**src/rtl/pc_sequencer.sv**
```systemverilog
// pc_sequencer: owns the program counter and steps each instruction through
// FETCH -> DECODE -> EXEC -> WB. It drives the external PC ALU (pc, src2 and
// one of branchEN/jumpEN/jalEN), commits pcOut back into the PC and requests
// the link-register write for JAL.
//
// Optional feature: define PC_SEQ_BRANCH_STATS_EN to add the saturating
// taken_count / nottaken_count output ports.
//
// Fetch handshake: imem_req is high for every cycle spent in FETCH. An
// instruction is accepted on the rising edge where imem_req and instr_valid
// are both high and stall is low. instr_valid outside FETCH is ignored.
//
// Timing per instruction: the flow enable and src2 are registered on the
// DECODE->EXEC edge and are visible for the whole EXEC cycle. The PC ALU
// result is captured on the EXEC->WB edge, so pc and the link write
// (link_we/link_addr/link_data) are already updated while in WB.
module pc_sequencer #(
    parameter int unsigned      WIDTH    = 16,
    parameter logic [WIDTH-1:0] RESET_PC = '0
) (
    input  logic             clk,
    input  logic             reset,
    input  logic             stall,
    output logic             imem_req,
    output logic [WIDTH-1:0] imem_addr,
    input  logic [15:0]      instr,
    input  logic             instr_valid,
    input  logic [4:0]       psr,
    input  logic [WIDTH-1:0] rtarget_data,
    output logic [WIDTH-1:0] pc,
    output logic [WIDTH-1:0] src2,
    output logic             jumpEN,
    output logic             branchEN,
    output logic             jalEN,
    input  logic [WIDTH-1:0] pc_alu_out,
    input  logic [WIDTH-1:0] rlink_in,
    output logic             link_we,
    output logic [3:0]       link_addr,
    output logic [WIDTH-1:0] link_data,
    output logic [1:0]       dbg_state
`ifdef PC_SEQ_BRANCH_STATS_EN
    ,
    output logic [15:0]      taken_count,
    output logic [15:0]      nottaken_count
`endif
);

    typedef enum logic [1:0] {
        ST_FETCH  = 2'd0,
        ST_DECODE = 2'd1,
        ST_EXEC   = 2'd2,
        ST_WB     = 2'd3
    } state_t;

    state_t           state_q;
    logic [WIDTH-1:0] pc_q;
    logic [15:0]      ir_q;
    logic             branch_q;
    logic             jump_q;
    logic             jal_q;
    logic [WIDTH-1:0] src2_q;
    logic             link_we_q;
    logic [3:0]       link_addr_q;
    logic [WIDTH-1:0] link_data_q;

    // Decode of the instruction register (meaningful while in DECODE).
    logic             is_bcond;
    logic             is_jcond;
    logic             is_jal;
    logic             cond_true;
    logic             branch_d;
    logic             jump_d;
    logic             jal_d;
    logic [WIDTH-1:0] src2_d;

    // PSR flag fields, {C,L,F,Z,N} from bit 4 down to bit 0.
    logic flag_c;
    logic flag_l;
    logic flag_f;
    logic flag_z;
    logic flag_n;

    assign flag_c = psr[4];
    assign flag_l = psr[3];
    assign flag_f = psr[2];
    assign flag_z = psr[1];
    assign flag_n = psr[0];

    assign is_bcond = (ir_q[15:12] == 4'b1100);
    assign is_jcond = (ir_q[15:12] == 4'b0100) && (ir_q[7:4] == 4'b1100);
    assign is_jal   = (ir_q[15:12] == 4'b0100) && (ir_q[7:4] == 4'b1000);

    // Evaluate the condition field IR[11:8] against the live PSR flags.
    always_comb begin
        cond_true = 1'b0;
        case (ir_q[11:8])
            4'b0000: cond_true = flag_z;
            4'b0001: cond_true = ~flag_z;
            4'b0010: cond_true = flag_c;
            4'b0011: cond_true = ~flag_c;
            4'b0100: cond_true = flag_l;
            4'b0101: cond_true = ~flag_l;
            4'b0110: cond_true = flag_n;
            4'b0111: cond_true = ~flag_n;
            4'b1000: cond_true = flag_f;
            4'b1001: cond_true = ~flag_f;
            4'b1010: cond_true = ~flag_l & ~flag_z;
            4'b1011: cond_true = flag_l | flag_z;
            4'b1100: cond_true = ~flag_n & ~flag_z;
            4'b1101: cond_true = flag_n | flag_z;
            4'b1110: cond_true = 1'b1;
            4'b1111: cond_true = 1'b0;
            default: cond_true = 1'b0;
        endcase
    end

    // Next values for the EXEC-cycle enables and the PC ALU operand.
    always_comb begin
        branch_d = is_bcond & cond_true;
        jump_d   = is_jcond & cond_true;
        jal_d    = is_jal;
        src2_d   = is_bcond ? {{(WIDTH-8){ir_q[7]}}, ir_q[7:0]} : rtarget_data;
    end

`ifdef PC_SEQ_BRANCH_STATS_EN
    logic        cond_flow_q;
    logic [15:0] taken_cnt_q;
    logic [15:0] nottaken_cnt_q;

    assign taken_count    = taken_cnt_q;
    assign nottaken_count = nottaken_cnt_q;
`endif

    // Control-flow FSM with all registered outputs; reset wins over stall.
    always_ff @(posedge clk) begin
        if (reset) begin
            state_q     <= ST_FETCH;
            pc_q        <= RESET_PC;
            ir_q        <= '0;
            branch_q    <= 1'b0;
            jump_q      <= 1'b0;
            jal_q       <= 1'b0;
            src2_q      <= '0;
            link_we_q   <= 1'b0;
            link_addr_q <= '0;
            link_data_q <= '0;
`ifdef PC_SEQ_BRANCH_STATS_EN
            cond_flow_q    <= 1'b0;
            taken_cnt_q    <= '0;
            nottaken_cnt_q <= '0;
`endif
        end else if (!stall) begin
            case (state_q)
                ST_FETCH: begin
                    if (instr_valid) begin
                        ir_q    <= instr;
                        state_q <= ST_DECODE;
                    end
                end
                ST_DECODE: begin
                    // psr and rtarget_data are only sampled here.
                    branch_q <= branch_d;
                    jump_q   <= jump_d;
                    jal_q    <= jal_d;
                    src2_q   <= src2_d;
`ifdef PC_SEQ_BRANCH_STATS_EN
                    cond_flow_q <= is_bcond | is_jcond;
`endif
                    state_q  <= ST_EXEC;
                end
                ST_EXEC: begin
                    // The ALU returns pc+1 when no enable is raised.
                    branch_q <= 1'b0;
                    jump_q   <= 1'b0;
                    jal_q    <= 1'b0;
                    pc_q     <= pc_alu_out;
                    if (jal_q) begin
                        link_we_q   <= 1'b1;
                        link_addr_q <= ir_q[11:8];
                        link_data_q <= rlink_in;
                    end
`ifdef PC_SEQ_BRANCH_STATS_EN
                    if ((branch_q | jump_q | jal_q) && (taken_cnt_q != 16'hFFFF)) begin
                        taken_cnt_q <= taken_cnt_q + 16'd1;
                    end
                    if (cond_flow_q && !(branch_q | jump_q) && (nottaken_cnt_q != 16'hFFFF)) begin
                        nottaken_cnt_q <= nottaken_cnt_q + 16'd1;
                    end
`endif
                    state_q  <= ST_WB;
                end
                ST_WB: begin
                    link_we_q <= 1'b0;
                    state_q   <= ST_FETCH;
                end
                default: begin
                    state_q <= ST_FETCH;
                end
            endcase
        end
    end

    assign imem_req  = (state_q == ST_FETCH);
    assign imem_addr = pc_q;
    assign pc        = pc_q;
    assign src2      = src2_q;
    assign branchEN  = branch_q;
    assign jumpEN    = jump_q;
    assign jalEN     = jal_q;
    assign link_we   = link_we_q;
    assign link_addr = link_addr_q;
    assign link_data = link_data_q;
    assign dbg_state = state_q;

endmodule

```
**config.mk**
```make
export PLATFORM = ihp-sg13g2
export DESIGN_NAME = pc_sequencer
export DESIGN_NICKNAME = d
export VERILOG_FILES = /design/src/rtl/pc_sequencer.sv
export SDC_FILE = /design/constraint.sdc
export NUM_CORES = 1
export LEC_CHECK = 0
export BUFFER_PORTS_ARGS = -buffer_cell sg13g2_buf_4
export CORE_UTILIZATION = 50
export DETAILED_ROUTE_END_ITERATION = 6
export PLACE_DENSITY = 0.86
export SYNTH_ARGS = -nofsm -noshare
export SYNTH_HDL_FRONTEND = slang
export SYNTH_SLANG_ARGS = --single-unit
```
**constraint.sdc**
```tcl
create_clock -name clk -period 1.6 [get_ports clk]
set_clock_uncertainty 0.15 [all_clocks]
set_input_delay 0.16 -clock clk [delete_from_list [all_inputs] [get_ports clk]]
set_output_delay 0.16 -clock clk [all_outputs]
set_load 0.05 [all_outputs]
```
**ihp-sg13g2_excerpts/config.mk**
```make
# Excerpt of ihp-sg13g2/config.mk
# The design's config.mk overrides what is set with ?=.
export DONT_USE_CELLS += \
sg13g2_lgcp_1 \
sg13g2_sighold \
sg13g2_slgcp_1 \
sg13g2_dfrbp_2
export MIN_ROUTING_LAYER    ?= Metal2
export MAX_ROUTING_LAYER    ?= Metal5
```
**ihp-sg13g2_excerpts/tech.lef**
```lef
# Excerpt of ihp-sg13g2/lef/sg13g2_tech.lef
LAYER Metal2
  TYPE ROUTING ;
  DIRECTION VERTICAL ;
  PITCH 0.48 ;
  WIDTH 0.20 ;
END Metal2
LAYER Metal3
  TYPE ROUTING ;
  DIRECTION HORIZONTAL ;
  PITCH 0.42 ;
  WIDTH 0.20 ;
END Metal3
LAYER Metal4
  TYPE ROUTING ;
  DIRECTION VERTICAL ;
  PITCH 0.48 ;
  WIDTH 0.20 ;
END Metal4
LAYER Metal5
  TYPE ROUTING ;
  DIRECTION HORIZONTAL ;
  PITCH 0.42 ;
  WIDTH 0.20 ;
END Metal5
# Excerpt of ihp-sg13g2/lef/sg13g2_stdcell.lef
SITE CoreSite
  CLASS CORE ;
  SIZE 0.48 BY 3.78 ;
END CoreSite
```
**ihp-sg13g2_excerpts/setRC.tcl**
```tcl
# Excerpt of ihp-sg13g2/setRC.tcl
# Resistance in kohm and capacitance in pF, per um of wire. Final timing uses extracted values instead.
set_layer_rc -layer Metal2 -resistance 2.53519E-03 -capacitance 1.69121E-04
set_layer_rc -layer Metal3 -resistance 1.54329E-03 -capacitance 1.82832E-04
set_layer_rc -layer Metal4 -resistance 6.31424E-04 -capacitance 1.66454E-04
set_layer_rc -layer Metal5 -resistance 6.84051E-04 -capacitance 8.57431E-05
set_wire_rc -signal -resistance 2.07259E-03 -capacitance 1.73072E-04
set_wire_rc -clock -resistance 2.48603E-03 -capacitance 1.44812E-04
```
**ihp-sg13g2_excerpts/cells.lib**
```liberty
/* Excerpt of the cell library that the flow read, with its values unchanged. Cells: for some kinds
   of gate, the type with the most instances after synthesis of the first run. Some cells of the
   worst setup path after synthesis of the first run are included. Some of that path's arcs have
   their delay table, with only the index points near the path's slews and loads. Further tables are
   examples, with their first few index points only. Everything else is left out. */
/* ihp-sg13g2/lib/sg13g2_stdcell_typ_1p20V_25C.lib */
library (sg13g2_stdcell_typ_1p20V_25C) {
  delay_model : table_lookup;
  capacitive_load_unit (1,pf);
  leakage_power_unit : "1pW";
  time_unit : "1ns";
  voltage_unit : "1V";
  input_threshold_pct_fall : 50;
  input_threshold_pct_rise : 50;
  nom_temperature : 25;
  nom_voltage : 1.2;
  output_threshold_pct_fall : 50;
  output_threshold_pct_rise : 50;
  slew_lower_threshold_pct_fall : 20;
  slew_lower_threshold_pct_rise : 20;
  slew_upper_threshold_pct_fall : 80;
  slew_upper_threshold_pct_rise : 80;
  operating_conditions (sg13g2_stdcell_typ_1p20V_25C) {
    process : 1;
    temperature : 25;
    voltage : 1.2;
  }
  power_lut_template (POWER_7x7ds1) {
    variable_1 : input_transition_time;
    variable_2 : total_output_net_capacitance;
  }
  lu_table_template (TIMING_DELAY_7x7ds1) {
    variable_1 : input_net_transition;
    variable_2 : total_output_net_capacitance;
  }
  power_lut_template (passive_POWER_7x1ds1) {
    variable_1 : input_transition_time;
  }
  cell (sg13g2_a21oi_1) {
    area : 9.072;
    cell_leakage_power : 114.477;
    pin (Y) {
      direction : "output";
      function : "!((A1*A2)+B1)";
      timing () {
        related_pin : "A2";
        timing_sense : negative_unate;
        timing_type : combinational;
        cell_fall (TIMING_DELAY_7x7ds1) {
          index_1 ("0.0186, 0.0966");
          index_2 ("0.001, 0.0234");
          values ( \
            "0.0437264, 0.138243", \
            "0.0725252, 0.175583" \
          );
        }
      }
    }
    pin (A1) {
      direction : "input";
      capacitance : 0.00301392;
      rise_capacitance : 0.00298592;
      fall_capacitance : 0.00304192;
    }
    pin (A2) {
      direction : "input";
      capacitance : 0.00304949;
      rise_capacitance : 0.00309582;
      fall_capacitance : 0.00300316;
    }
    pin (B1) {
      direction : "input";
      capacitance : 0.00287829;
      rise_capacitance : 0.0029488;
      fall_capacitance : 0.00280779;
    }
  }
  cell (sg13g2_buf_8) {
    area : 23.5872;
    pin (X) {
      direction : "output";
      function : "A";
      timing () {
        related_pin : "A";
        timing_sense : positive_unate;
        timing_type : combinational;
        cell_fall (TIMING_DELAY_7x7ds1) {
          index_1 ("0.174, 0.3294");
          index_2 ("0.001, 0.1872, 0.312");
          values ( \
            "0.124937, 0.193854, 0.229647", \
            "0.160674, 0.234479, 0.270332" \
          );
        }
      }
    }
    pin (A) {
      direction : "input";
      capacitance : 0.00856578;
      rise_capacitance : 0.00870885;
      fall_capacitance : 0.00842272;
    }
  }
  cell (sg13g2_dfrbpq_1) {
    area : 48.9888;
    cell_leakage_power : 510.516;
    pin (Q) {
      direction : "output";
      function : "IQ";
      timing () {
        related_pin : "CLK";
        timing_sense : non_unate;
        timing_type : rising_edge;
        cell_fall (TIMING_DELAY_7x7ds1) {
          index_1 ("0.0186, 0.0966, 0.174");
          index_2 ("0.0234, 0.039, 0.0648");
          values ( \
            "0.209118, 0.243731, 0.300859", \
            "0.246853, 0.281603, 0.338701", \
            "0.272107, 0.306819, 0.363899" \
          );
        }
      }
    }
    pin (CLK) {
      direction : "input";
      capacitance : 0.00276968;
      rise_capacitance : 0.00296935;
      fall_capacitance : 0.00253673;
      internal_power () {
        rise_power (passive_POWER_7x1ds1) {
          index_1 ("0.0186, 0.0966");
          values ( \
            "0.0110468, 0.0106605" \
          );
        }
      }
    }
    pin (D) {
      direction : "input";
      capacitance : 0.00141962;
      rise_capacitance : 0.00140953;
      fall_capacitance : 0.00142972;
    }
    pin (RESET_B) {
      direction : "input";
      capacitance : 0.00508666;
      rise_capacitance : 0.00509659;
      fall_capacitance : 0.00507838;
    }
    ff (IQ,IQN) {
      clear : "RESET_B'";
      clocked_on : "CLK";
      next_state : "D";
    }
  }
  cell (sg13g2_nand2_1) {
    area : 7.2576;
    cell_leakage_power : 81.2456;
    pin (Y) {
      direction : "output";
      function : "!(A*B)";
      internal_power () {
        related_pin : "B";
        rise_power (POWER_7x7ds1) {
          index_1 ("0.0186, 0.0966, 0.174");
          index_2 ("0.001, 0.0234, 0.039");
          values ( \
            "0.00191815, 0.00206323, 0.00203896", \
            "0.00176814, 0.00192937, 0.00193448", \
            "0.00188254, 0.00186873, 0.00190522" \
          );
        }
      }
    }
    pin (A) {
      direction : "input";
      capacitance : 0.00288593;
      rise_capacitance : 0.00292764;
      fall_capacitance : 0.00284422;
    }
    pin (B) {
      direction : "input";
      capacitance : 0.00297812;
      rise_capacitance : 0.00309603;
      fall_capacitance : 0.0028602;
    }
  }
  cell (sg13g2_nand3b_1) {
    area : 12.7008;
    pin (Y) {
      direction : "output";
      function : "!(!A_N*B*C)";
      timing () {
        related_pin : "C";
        timing_sense : negative_unate;
        timing_type : combinational;
        cell_fall (TIMING_DELAY_7x7ds1) {
          index_1 ("0.3294, 0.6408, 1.263");
          index_2 ("0.001, 0.0234");
          values ( \
            "0.125252, 0.297875", \
            "0.156048, 0.372453", \
            "0.194118, 0.488339" \
          );
        }
      }
    }
    pin (A_N) {
      direction : "input";
      capacitance : 0.00222256;
      rise_capacitance : 0.00225252;
      fall_capacitance : 0.00219259;
    }
    pin (B) {
      direction : "input";
      capacitance : 0.00297309;
      rise_capacitance : 0.00307879;
      fall_capacitance : 0.00286738;
    }
    pin (C) {
      direction : "input";
      capacitance : 0.00298984;
      rise_capacitance : 0.00311115;
      fall_capacitance : 0.00286853;
    }
  }
}
```
== The excerpt's cells in the synthesized netlist of the first run ==
{| class="wikitable"
|+ Instances and area
! library cell !! number !! area (um2)
|-
| nand2_1 || 91 || 660.4
|-
| dfrbpq_1 || 74 || 3625.2
|-
| a21oi_1 || 57 || 517.1
|-
| buf_8 || 4 || 94.3
|-
| nand3b_1 || 4 || 50.8
|-
| other types (30) || 172 || 1723.6
|-
| total || 402 || 6671.5
|}

== Cell delays on the worst setup path before layout of the first run ==
OpenSTA, ideal clock, no wires.

* Kind: flip-flop to flip-flop
* Clock arrival at the launching flip-flop: 0.0000 ns

{| class="wikitable"
|+ Arc by arc
! library cell !! arc !! edges !! input slew (ns) !! fanout !! load capacitance (pF) !! arc delay (ns)
|-
| dfrbpq_1 || CLK -> Q || rise -> fall || 0.0000 || 2 || 0.0584 || 0.2777
|-
| buf_8 || A -> X || fall -> fall || 0.1830 || 8 || 0.0309 || 0.1381
|-
| nor2_1 || B -> Y || fall -> rise || 0.0336 || 2 || 0.0531 || 0.3459
|-
| nand3b_1 || C -> Y || rise -> fall || 0.4537 || 1 || 0.0022 || 0.1480
|-
| buf_1 || A -> X || fall -> fall || 0.0869 || 7 || 0.0194 || 0.1278
|-
| buf_1 || A -> X || fall -> fall || 0.0689 || 10 || 0.0286 || 0.1416
|-
| nand2_1 || B -> Y || fall -> rise || 0.0956 || 1 || 0.0031 || 0.0595
|-
| a21oi_1 || A2 -> Y || rise -> fall || 0.0417 || 1 || 0.0014 || 0.0541
|}

* Data arrival time: 1.2928 ns
* Required time: 1.3223 ns
* Path slack: 0.0295 ns

==> results of run 1 <==
-- area by class of cell --
cell class / instances / area (µm²)
fillers: 464 / 2279
clock inverters: 6 / 32.66
flip-flops and latches: 74 / 3625
inverters: 7 / 39.92
multi-input cells: 277 / 2595
tie cells: 74 / 537.1
clock buffers: 17 / 391.9
repair buffers: 257 / 3563
-- metal layers --
metal	vias up	wire (µm)	global-route usage
Metal4	0	935	0.008969
Metal2	1834	11810	0.3498
Metal3	136	7068	0.1432
Metal5	-	0	0
Metal1	1918	-	-
-- state kept, by name, indices dropped and copies added (netlist names) --
| signal | cells |
|---|---|
| link_we | 1 |
| jumpEN | 1 |
| dbg_state | 2 |
| link_addr | 4 |
| branchEN | 1 |
| ir_q | 16 |
| link_data | 16 |
| src2 | 16 |
| imem_addr | 16 |
| jalEN | 1 |
-- layout by cell type, fill, tap and decap left out, types with 2 or more instances in the layout --
cell           count
inv_1             12
o21ai_1           19
nor3_1             8
buf_8             17
or2_1              3
nand2b_1           2
nand2_2           20
a221oi_1           2
mux2_1             7
dfrbpq_1          74
nand3_1            3
dlygate4sd3_1     67
buf_4            148
nor2b_1            5
buf_1             38
a21oi_2           20
nand3b_1           4
buf_2              4
nor2_1            23
a21oi_1           57
tiehi             74
nand2_1           91
-- timing repair --
| item | CTS | global route |
|---|---|---|
| endpoints found under the setup margin | 0 | 1 |
| setup buffers | 0 | 4 |
| hold buffers | 67 | 0 |
| gates resized for setup | 0 | 2 |
| endpoints found under the hold margin | 66 | 0 |
-- critical path, cell delays in order --
cell and delay [ns]:
dlygate4sd3_1 0.35, buf_4 0.11, buf_1 0.16, or3_1 0.15
buf_1 0.17, nor2_1 0.07, nor3_1 0.09, dlygate4sd3_1 0.39
-- per-stage QoR --
step	area [µm²]	hold WS [ns]	worst slack, ns	util	TNS (ns)
final	10780	0.02294	0.03008	0.8256	0
after global routing	10780	0.008463	-0.00002975	0.8256	-0.00002975
after CTS	10750	0.002791	0.01029	0.8231	0
after detailed placement	9233	0.1364	0.2240	0.7068	0
after global placement	9233	0.1292	0.3399	0.7068	0
after floorplan	7201	0.1092	0.02954	-	0
-- final timing paths --
kind	slack, ns	cells past startpoint	endpoint	startpoint
min	0.02	4	src2[5]	rtarget_data[5]
max reg2reg	0.09	6	src2[1]	dbg_state[0]
max	0.03	8	src2[1]	stall
min reg2reg	0.16	2	ir_q[1]	ir_q[1]
-- power by group --
group	switching, mW	internal, mW
combinational	0.233	0.256
clock	0.523	0.765
sequential	0.0275	2.56
-- kinds of logic (layout without fill, tap and decap cells) --
| logic type | count (synthesis) | after routing | synth area share |
|---|---|---|---|
| flops | 74 | 74 | 0.5434 |
| buf+inv | 50 | 287 | 0.06663 |
| xor+xnor | 2 | 2 | 0.004351 |
| other cells | 1 | 74 | 0.001088 |
| compound gates | 100 | 100 | 0.1547 |
| mux | 7 | 7 | 0.01904 |
| simple gates | 168 | 168 | 0.2108 |
==> run summary, run 1 <==
run status -> finished, violations left
failing checks -> fanout limit
endpoints failing hold -> 0
maxcap violations -> 0
Yosys warning total -> 1
initial antenna violation count -> 0
Yosys reg bits -> 74
Tmin final -> 1.570 ns
Die X -> 150.5 µm
Worst-path clk slew -> 0.03 ns
total congestion overflow -> 0
tap cells -> 0
total iterations of the first detailed-routing run -> 5
CTS tree -> built
DR vias -> 3,888
Crit. End Element -> register
largest net degree at the start of global routing -> 17
hpwl dp -> 13,260 µm
GRT Resource Usage Total -> 0.1191
Distinct cells, synth -> 35
final-stage net count -> 781
post-synth top area cell -> dfrbpq_1
# diodes -> 0
Mapped Cells -> 402
# placed instances -> 618
# setup viols final -> 0
Core Box Area -> 13,060 µm²
deepest level of the CTS H-tree -> 4
routed vias/inst -> 5.461
drt initial violations -> 268
fraction of layout cells with a size suffix above 1 -> 0.3020
post-synthesis sequential area ratio -> 0.5434
top post-synthesis cells by area -> dfrbpq_1, nand2_1, a21oi_1
Clock Tree Buf Depth -> 2
most numerous cell in the Yosys netlist -> nand2_1
total power -> 4.365 mW
Max IR drop VDD -> 0.006324 V
Critical Path Start Type -> input pin
num ports -> 148
Post-synth top flop -> dfrbpq_1
share of the synthesized area in the top cell type -> 0.5434
vias in the first global route -> 3,848
Post-Route WL -> 19,810 µm
critical path required time -> 1.67 ns
latest clock arrival within the worst-skew pair -> 0.34 ns
Die Area -> 22,650 µm²
leakage -> 251.9 nW
critical path data arrival time -> 1.64 ns
Num CTS Buffers -> 17
number of core rows -> 30
Initial Util -> 0.5107
placer's final routability congestion estimate -> 0.5154
Setup CP Type -> in -> reg
# DRC -> 0
P per Cell Area -> 404.7 nW/µm²
IO buf count -> 147
Die H -> 150.5 µm
clk root buf -> buf_4
worst-margin pin slew -> 0.2784 ns
pins over their slew limit -> 0
final non-filler cell total -> 712
CP Max Fanout -> 7
commonest cells in the netlist -> nand2_1, dfrbpq_1, a21oi_1, buf_1, nor2_1
Synth Cell Area -> 6672 µm²
max-fanout violation count -> 1
area grow syn2layout -> 61.65%
Final Cycle Share -> 0.9812
first-pass GRT wire length -> 29,120 µm
post-route ant nets -> 0
f_max -> 637.0 MHz
clock sinks -> 74
Wirelength per Cell -> 27.82 µm
Relative slew margins -> 0.8890
type of the most critical hold path -> in -> reg
Syn Area/Cell -> 16.60 µm²
(Power assumes the default switching activity.)
==> run 2: changes to the inputs <==
Settings changed: PLACE_DENSITY 0.86 to 0.91.
==> run 2 against run 1 <==
The flow still finishes with violations (fanout limit). Highest routed layer unchanged. Sequential cell count unchanged. Largest power group unchanged. Clock-buffer cell count did not move. Die area did not move. Largest cell class unchanged. Core utilization hardly changed.
==> run summary, run 2 (synthesized netlist as in run 1, its figures left out) <==
most frequent cells in the layout -> buf_4, nand2_1, dfrbpq_1, tiehi, dlygate4sd3_1
area grow syn2layout -> 61.73% (about the same)
post-route ant nets -> 0 (unchanged)
CTS tree -> built
total congestion overflow -> 0 (unchanged)
Max IR drop VDD -> 0.008492 V (+34%)
hpwl dp -> 13,130 µm (-0.93%)
worst-margin pin slew -> 0.2510 ns (-0.02748 ns)
number of core rows -> 30 (unchanged)
Crit. End Element -> register
initial antenna violation count -> 0 (unchanged)
# fillers -> 452 (-2.6%)
total iterations of the first detailed-routing run -> 5 (unchanged)
drt initial violations -> 374 (+40%)
Setup CP Type -> in -> reg
IO buf count -> 147 (unchanged)
critical path required time -> 1.65 ns (-0.02 ns)
type of the most critical hold path -> in -> reg
first-pass GRT wire length -> 28,890 µm (-0.77%)
# diodes -> 0 (unchanged)
failing checks -> fanout limit
final-stage net count -> 782 (+0.13%)
Post-Route WL -> 19,950 µm (+0.70%)
final instance area -> 10,790 µm² (about the same)
Clock Tree Buf Depth -> 2 (unchanged)
f_max -> 627.8 MHz (-1.4%)
tap cells -> 0 (unchanged)
hold_ws -> 0.04293 ns (+0.01999 ns)
Num CTS Buffers -> 17 (unchanged)
fraction of layout cells with a size suffix above 1 -> 0.3072 (+0.005187)
routed vias/inst -> 5.592 (+2.4%)
Critical path origin -> stall
Worst R2R End -> src2[0]
Final Cycle Share -> 0.9956 (+0.01437)
max-fanout violation count -> 1 (unchanged)
Worst-path clk slew -> 0.04 ns (about the same)
DR vias -> 3,987 (+2.5%)
commonest non-fill, non-tap cell in the layout -> buf_4
endpoints failing hold -> 0 (unchanged)
pins over their slew limit -> 0 (unchanged)
largest net degree at the start of global routing -> 17 (unchanged)
Core Box Area -> 13,060 µm² (unchanged)
leakage -> 253.8 nW (+0.77%)
run status -> finished, violations left
Initial Util -> 0.5107 (unchanged)
reg2reg path depth -> 5 (-1)
P per Cell Area -> 404.3 nW/µm² (-0.11%)
clk root buf -> buf_4
# setup viols final -> 0 (unchanged)
total power -> 4.363 mW (about the same)
GRT Resource Usage Total -> 0.1163 (-0.002860)
Critical Path Start Type -> input pin
vias in the first global route -> 3,869 (+0.55%)
FF-to-FF setup slack -> 0.08 ns (about the same)
num ports -> 148 (unchanged)
Die H -> 150.5 µm (unchanged)
CP Max Fanout -> 8 (+1)
Die Area -> 22,650 µm² (unchanged)
latest clock arrival within the worst-skew pair -> 0.33 ns (about the same)
Tmin final -> 1.593 ns (+0.02299 ns)
placer's final routability congestion estimate -> 0.5263 (+2.1%)
Wirelength per Cell -> 27.98 µm (+0.56%)
deepest level of the CTS H-tree -> 4 (unchanged)
placed inst area -> 9215 µm² (-0.20%)
Die X -> 150.5 µm (unchanged)
critical path data arrival time -> 1.65 ns (about the same)
# DRC -> 0 (unchanged)
Relative slew margins -> 0.8999 (+0.01096)
maxcap violations -> 0 (unchanged)
clock sinks -> 74 (unchanged)
Worst Setup EP -> src2[0]
Critical R2R Launch -> dbg_state[0]
[run 2: cell count changes in the layout (fill, tap and decap cells not counted)]
cell   previous run  this run
buf_8            17        16
buf_2             4         8
buf_1            38        35
buf_4           148       149
[run 2: routing by layer]
metal   GRT usage  wire [µm]
Metal5          0          0
Metal4   0.003873       1356
Metal3     0.1461       7137
Metal2     0.3382      11460
[run 2: repair_timing]
item / CTS / global route
setup endpoints to repair: 0 / 2
resized for setup: 0 / 5
endpoints found under the hold margin: 66 / 0
setup buffers: 0 / 6
hold buffers: 67 / 0
[run 2: area by class of cell]
cell class                 instances  area, µm²  area share
inverter                           7      39.92    0.003699
clock inverter                     6      32.66    0.003027
clock buffer                      17      391.9     0.03632
multi-input combinational        277       2595      0.2405
sequential                        74       3625      0.3360
timing repair buffer             258       3569      0.3308
tie                               74      537.1     0.04977
[run 2: how the worst min path moves through the flow]
stage	slack, ns	end	cells after the start	start
3_3_place_gp	0.13	jumpEN	2	jumpEN
6_report	0.04	src2[4]	4	rtarget_data[4]
3_5_place_dp	0.13	link_we	2	link_we
5_1_grt	0.02	src2[4]	4	rtarget_data[4]
4_1_cts	0.03	src2[4]	4	rtarget_data[4]
2_1_floorplan	0.11	link_data[0]	2	rlink_in[0]
[run 2: worst max-delay path, stage by stage]
cell and delay, ns:
dlygate4sd3_1 0.35, buf_4 0.10, buf_1 0.18, or3_1 0.15, buf_2 0.14, nor2_1 0.06, nor3_1 0.09, dlygate4sd3_1 0.42
[run 2: where the power goes]
group / switching [mW] / internal (mW) / total (mW)
clock network: 0.520 / 0.764 / 1.28
logic: 0.236 / 0.257 / 0.493
registers: 0.0253 / 2.56 / 2.59
total: 0.781 / 3.58 / 4.36
[run 2: through the flow]
step	std cells	setup TNS (ns)	util	setup WS (ns)
6_report	713	0	0.8260	0.007095
5_1_grt	713	-0.02502	0.8260	-0.02502
4_1_cts	707	0	0.8217	0.04559
3_5_place_dp	617	0	0.7054	0.2554
3_3_place_gp	617	0	0.7054	0.3207
2_1_floorplan	475	0	-	0.02954
==> run 3: changes to the inputs <==
==> constraint.sdc (replaced) <==
create_clock -name clk -period 1.6 [get_ports clk]
set_clock_uncertainty 0.15 [all_clocks]
set_input_delay 0.08 -clock clk [delete_from_list [all_inputs] [get_ports clk]]
set_output_delay 0.08 -clock clk [all_outputs]
set_load 0.05 [all_outputs]
==> run 3 against run 2 <==
The flow still finishes with violations (fanout limit). Global-route usage increased by 0.33 points. Sequential power about the same. Clock-buffer cell count unchanged. Setup slack improved by 0.069 ns. Critical path type unchanged. Largest power group unchanged.
==> run summary, run 3 (synthesized netlist as in run 1, its figures left out) <==
RSZ-0062 raised after global routing -> false
# diodes -> 0 (unchanged)
Critical Path Start Type -> input pin
number of core rows -> 30 (unchanged)
num ports -> 148 (unchanged)
Critical R2R Launch -> dbg_state[1]
register area -> 3627 µm² (about the same)
DR vias -> 4,030 (+1.1%)
post-route ant nets -> 0 (unchanged)
Num CTS Buffers -> 17 (unchanged)
first-pass GRT wire length -> 29,610 µm (+2.5%)
Setup CP Type -> in -> reg
# DRC -> 0 (unchanged)
critical path data arrival time -> 1.59 ns (-0.06 ns)
placed inst area -> 9224 µm² (about the same)
failing checks -> fanout limit
hold_sp -> instr_valid
Wirelength per Cell -> 27.45 µm (-1.9%)
tap cells -> 0 (unchanged)
endpoints failing hold -> 0 (unchanged)
Initial Util -> 0.5107 (unchanged)
Die Area -> 22,650 µm² (unchanged)
maxcap violations -> 0 (unchanged)
area of the multi-input gates -> 2595 µm² (unchanged)
fraction of layout cells with a size suffix above 1 -> 0.3020 (-0.005187)
Final Cycle Share -> 0.9525 (-0.04305)
Relative slew margins -> 0.8904 (-0.009513)
Worst-path clk slew -> 0.03 ns (about the same)
Tmin final -> 1.524 ns (-0.06888 ns)
area grow syn2layout -> 61.71% (about the same)
routed vias/inst -> 5.660 (+1.2%)
critical path required time -> 1.66 ns (about the same)
FF-to-FF setup slack -> 0.08 ns (about the same)
drt initial violations -> 390 (+4.3%)
hpwl dp -> 13,240 µm (+0.82%)
hold depth -> 6 (+2)
CTS tree -> built
type of the most critical hold path -> in -> reg
Crit. End Element -> register
final worst slack -> 0.07597 ns (+0.06888 ns)
f_max -> 656.2 MHz (+4.5%)
worst-margin pin slew -> 0.2748 ns (+0.02385 ns)
final instance area -> 10,790 µm² (about the same)
clk root buf -> buf_4
Post-Route WL -> 19,540 µm (-2.0%)
reg2reg path depth -> 6 (+1)
deepest level of the CTS H-tree -> 4 (unchanged)
final setup TNS -> 0 ns (unchanged)
Metal2 Wirelength -> 11,020 µm (-3.8%)
final-stage net count -> 781 (-0.13%)
GRT Resource Usage Total -> 0.1196 (+0.003306)
Metal3 wire length -> 6978 µm (-2.2%)
Worst R2R End -> ir_q[14]
initial antenna violation count -> 0 (unchanged)
total congestion overflow -> 0 (unchanged)
# fillers -> 438 (-3.1%)
pins over their slew limit -> 0 (unchanged)
Clock Tree Buf Depth -> 2 (unchanged)
Die H -> 150.5 µm (unchanged)
Max IR drop VDD -> 0.006049 V (-29%)
Die X -> 150.5 µm (unchanged)
Metal4 Routed Length -> 1532 µm (+13%)
vias in the first global route -> 3,990 (+3.1%)
most frequent cells in the layout -> buf_4, nand2_1, tiehi, dfrbpq_1, dlygate4sd3_1
IO buf count -> 147 (unchanged)
total iterations of the first detailed-routing run -> 4 (-1)
final non-filler cell total -> 712 (-0.14%)
clock sinks -> 74 (unchanged)
P per Cell Area -> 404.2 nW/µm² (about the same)
# setup viols final -> 0 (unchanged)
# placed instances -> 619 (+0.32%)
Core Box Area -> 13,060 µm² (unchanged)
dpl ws -> 0.2463 ns (-0.009034 ns)
largest net degree at the start of global routing -> 17 (unchanged)
placer's final routability congestion estimate -> 0.5208 (-1.0%)
max-fanout violation count -> 1 (unchanged)
CP Max Fanout -> 8 (unchanged)
leakage -> 255.4 nW (+0.63%)
run status -> finished, violations left
Hold Path End -> ir_q[9]
commonest non-fill, non-tap cell in the layout -> buf_4
latest clock arrival within the worst-skew pair -> 0.33 ns (about the same)
==> run 3: changes by cell type in the layout (fill, tap and decap cells not counted) <==
cell and delta:
buf_1 +2, buf_2 -4, buf_4 -1, dfrbpq_1 -1
dfrbpq_2 +1, dlygate4sd3_1 +2
==> run 3: timing repair <==
action,4_1_cts,5_1_grt
setup buffers,0,1
gates resized for setup,0,3
endpoints found under the hold margin,68,0
hold buffers,69,0
endpoints found under the setup margin,0,2
==> run 3: critical path, cell delays in order <==
cell and delay [ns]:
dlygate4sd3_1 0.36, buf_4 0.09, buf_1 0.14, nor4_2 0.17, buf_1 0.19, nand2_1 0.09
a21oi_1 0.07, dlygate4sd3_1 0.39
==> run 3: routing by layer <==
metal   track usage  part of all wire
Metal3       0.1475              0.36
Metal5            0           0.00036
Metal4      0.01406             0.078
Metal2       0.3412              0.56
==> run 3: worst max path at each step <==
stage          depth (start not counted)        to          from  slack, ns
2_1_floorplan                          7  ir_q[10]  dbg_state[1]       0.03
3_3_place_gp                           5  src2[10]  dbg_state[1]       0.30
3_5_place_dp                           5  src2[11]  dbg_state[0]       0.25
4_1_cts                                6  ir_q[14]  dbg_state[1]       0.06
5_1_grt                                6  ir_q[14]  dbg_state[1]      0.004
6_report                               8  ir_q[14]         stall       0.08
==> run 3: final cells by class <==
cell class,count,area share
Sequential cell,74,0.3362
Timing Repair Buffer,257,0.3305
Multi-Input combinational cell,277,0.2405
Tie cell,74,0.04978
Clock buffer,17,0.03633
Inverter,7,0.003700
Clock inverter,6,0.003027
==> run 3: per-stage QoR <==
stage	total power, mW	hold slack (ns)	utilization
after floorplan	2.791	0.02918	-
after global placement	2.961	0.09477	0.7061
after detailed placement	2.972	0.09695	0.7061
after CTS	4.337	0.009867	0.8249
after global routing	4.489	0.003663	0.8258
final	4.361	0.02285	0.8258
==> run 3: power by group <==
group	switching [mW]	total [mW]	internal, mW
Clock	0.518	1.28	0.765
Combinational	0.236	0.492	0.257
Sequential	0.0248	2.59	2.56
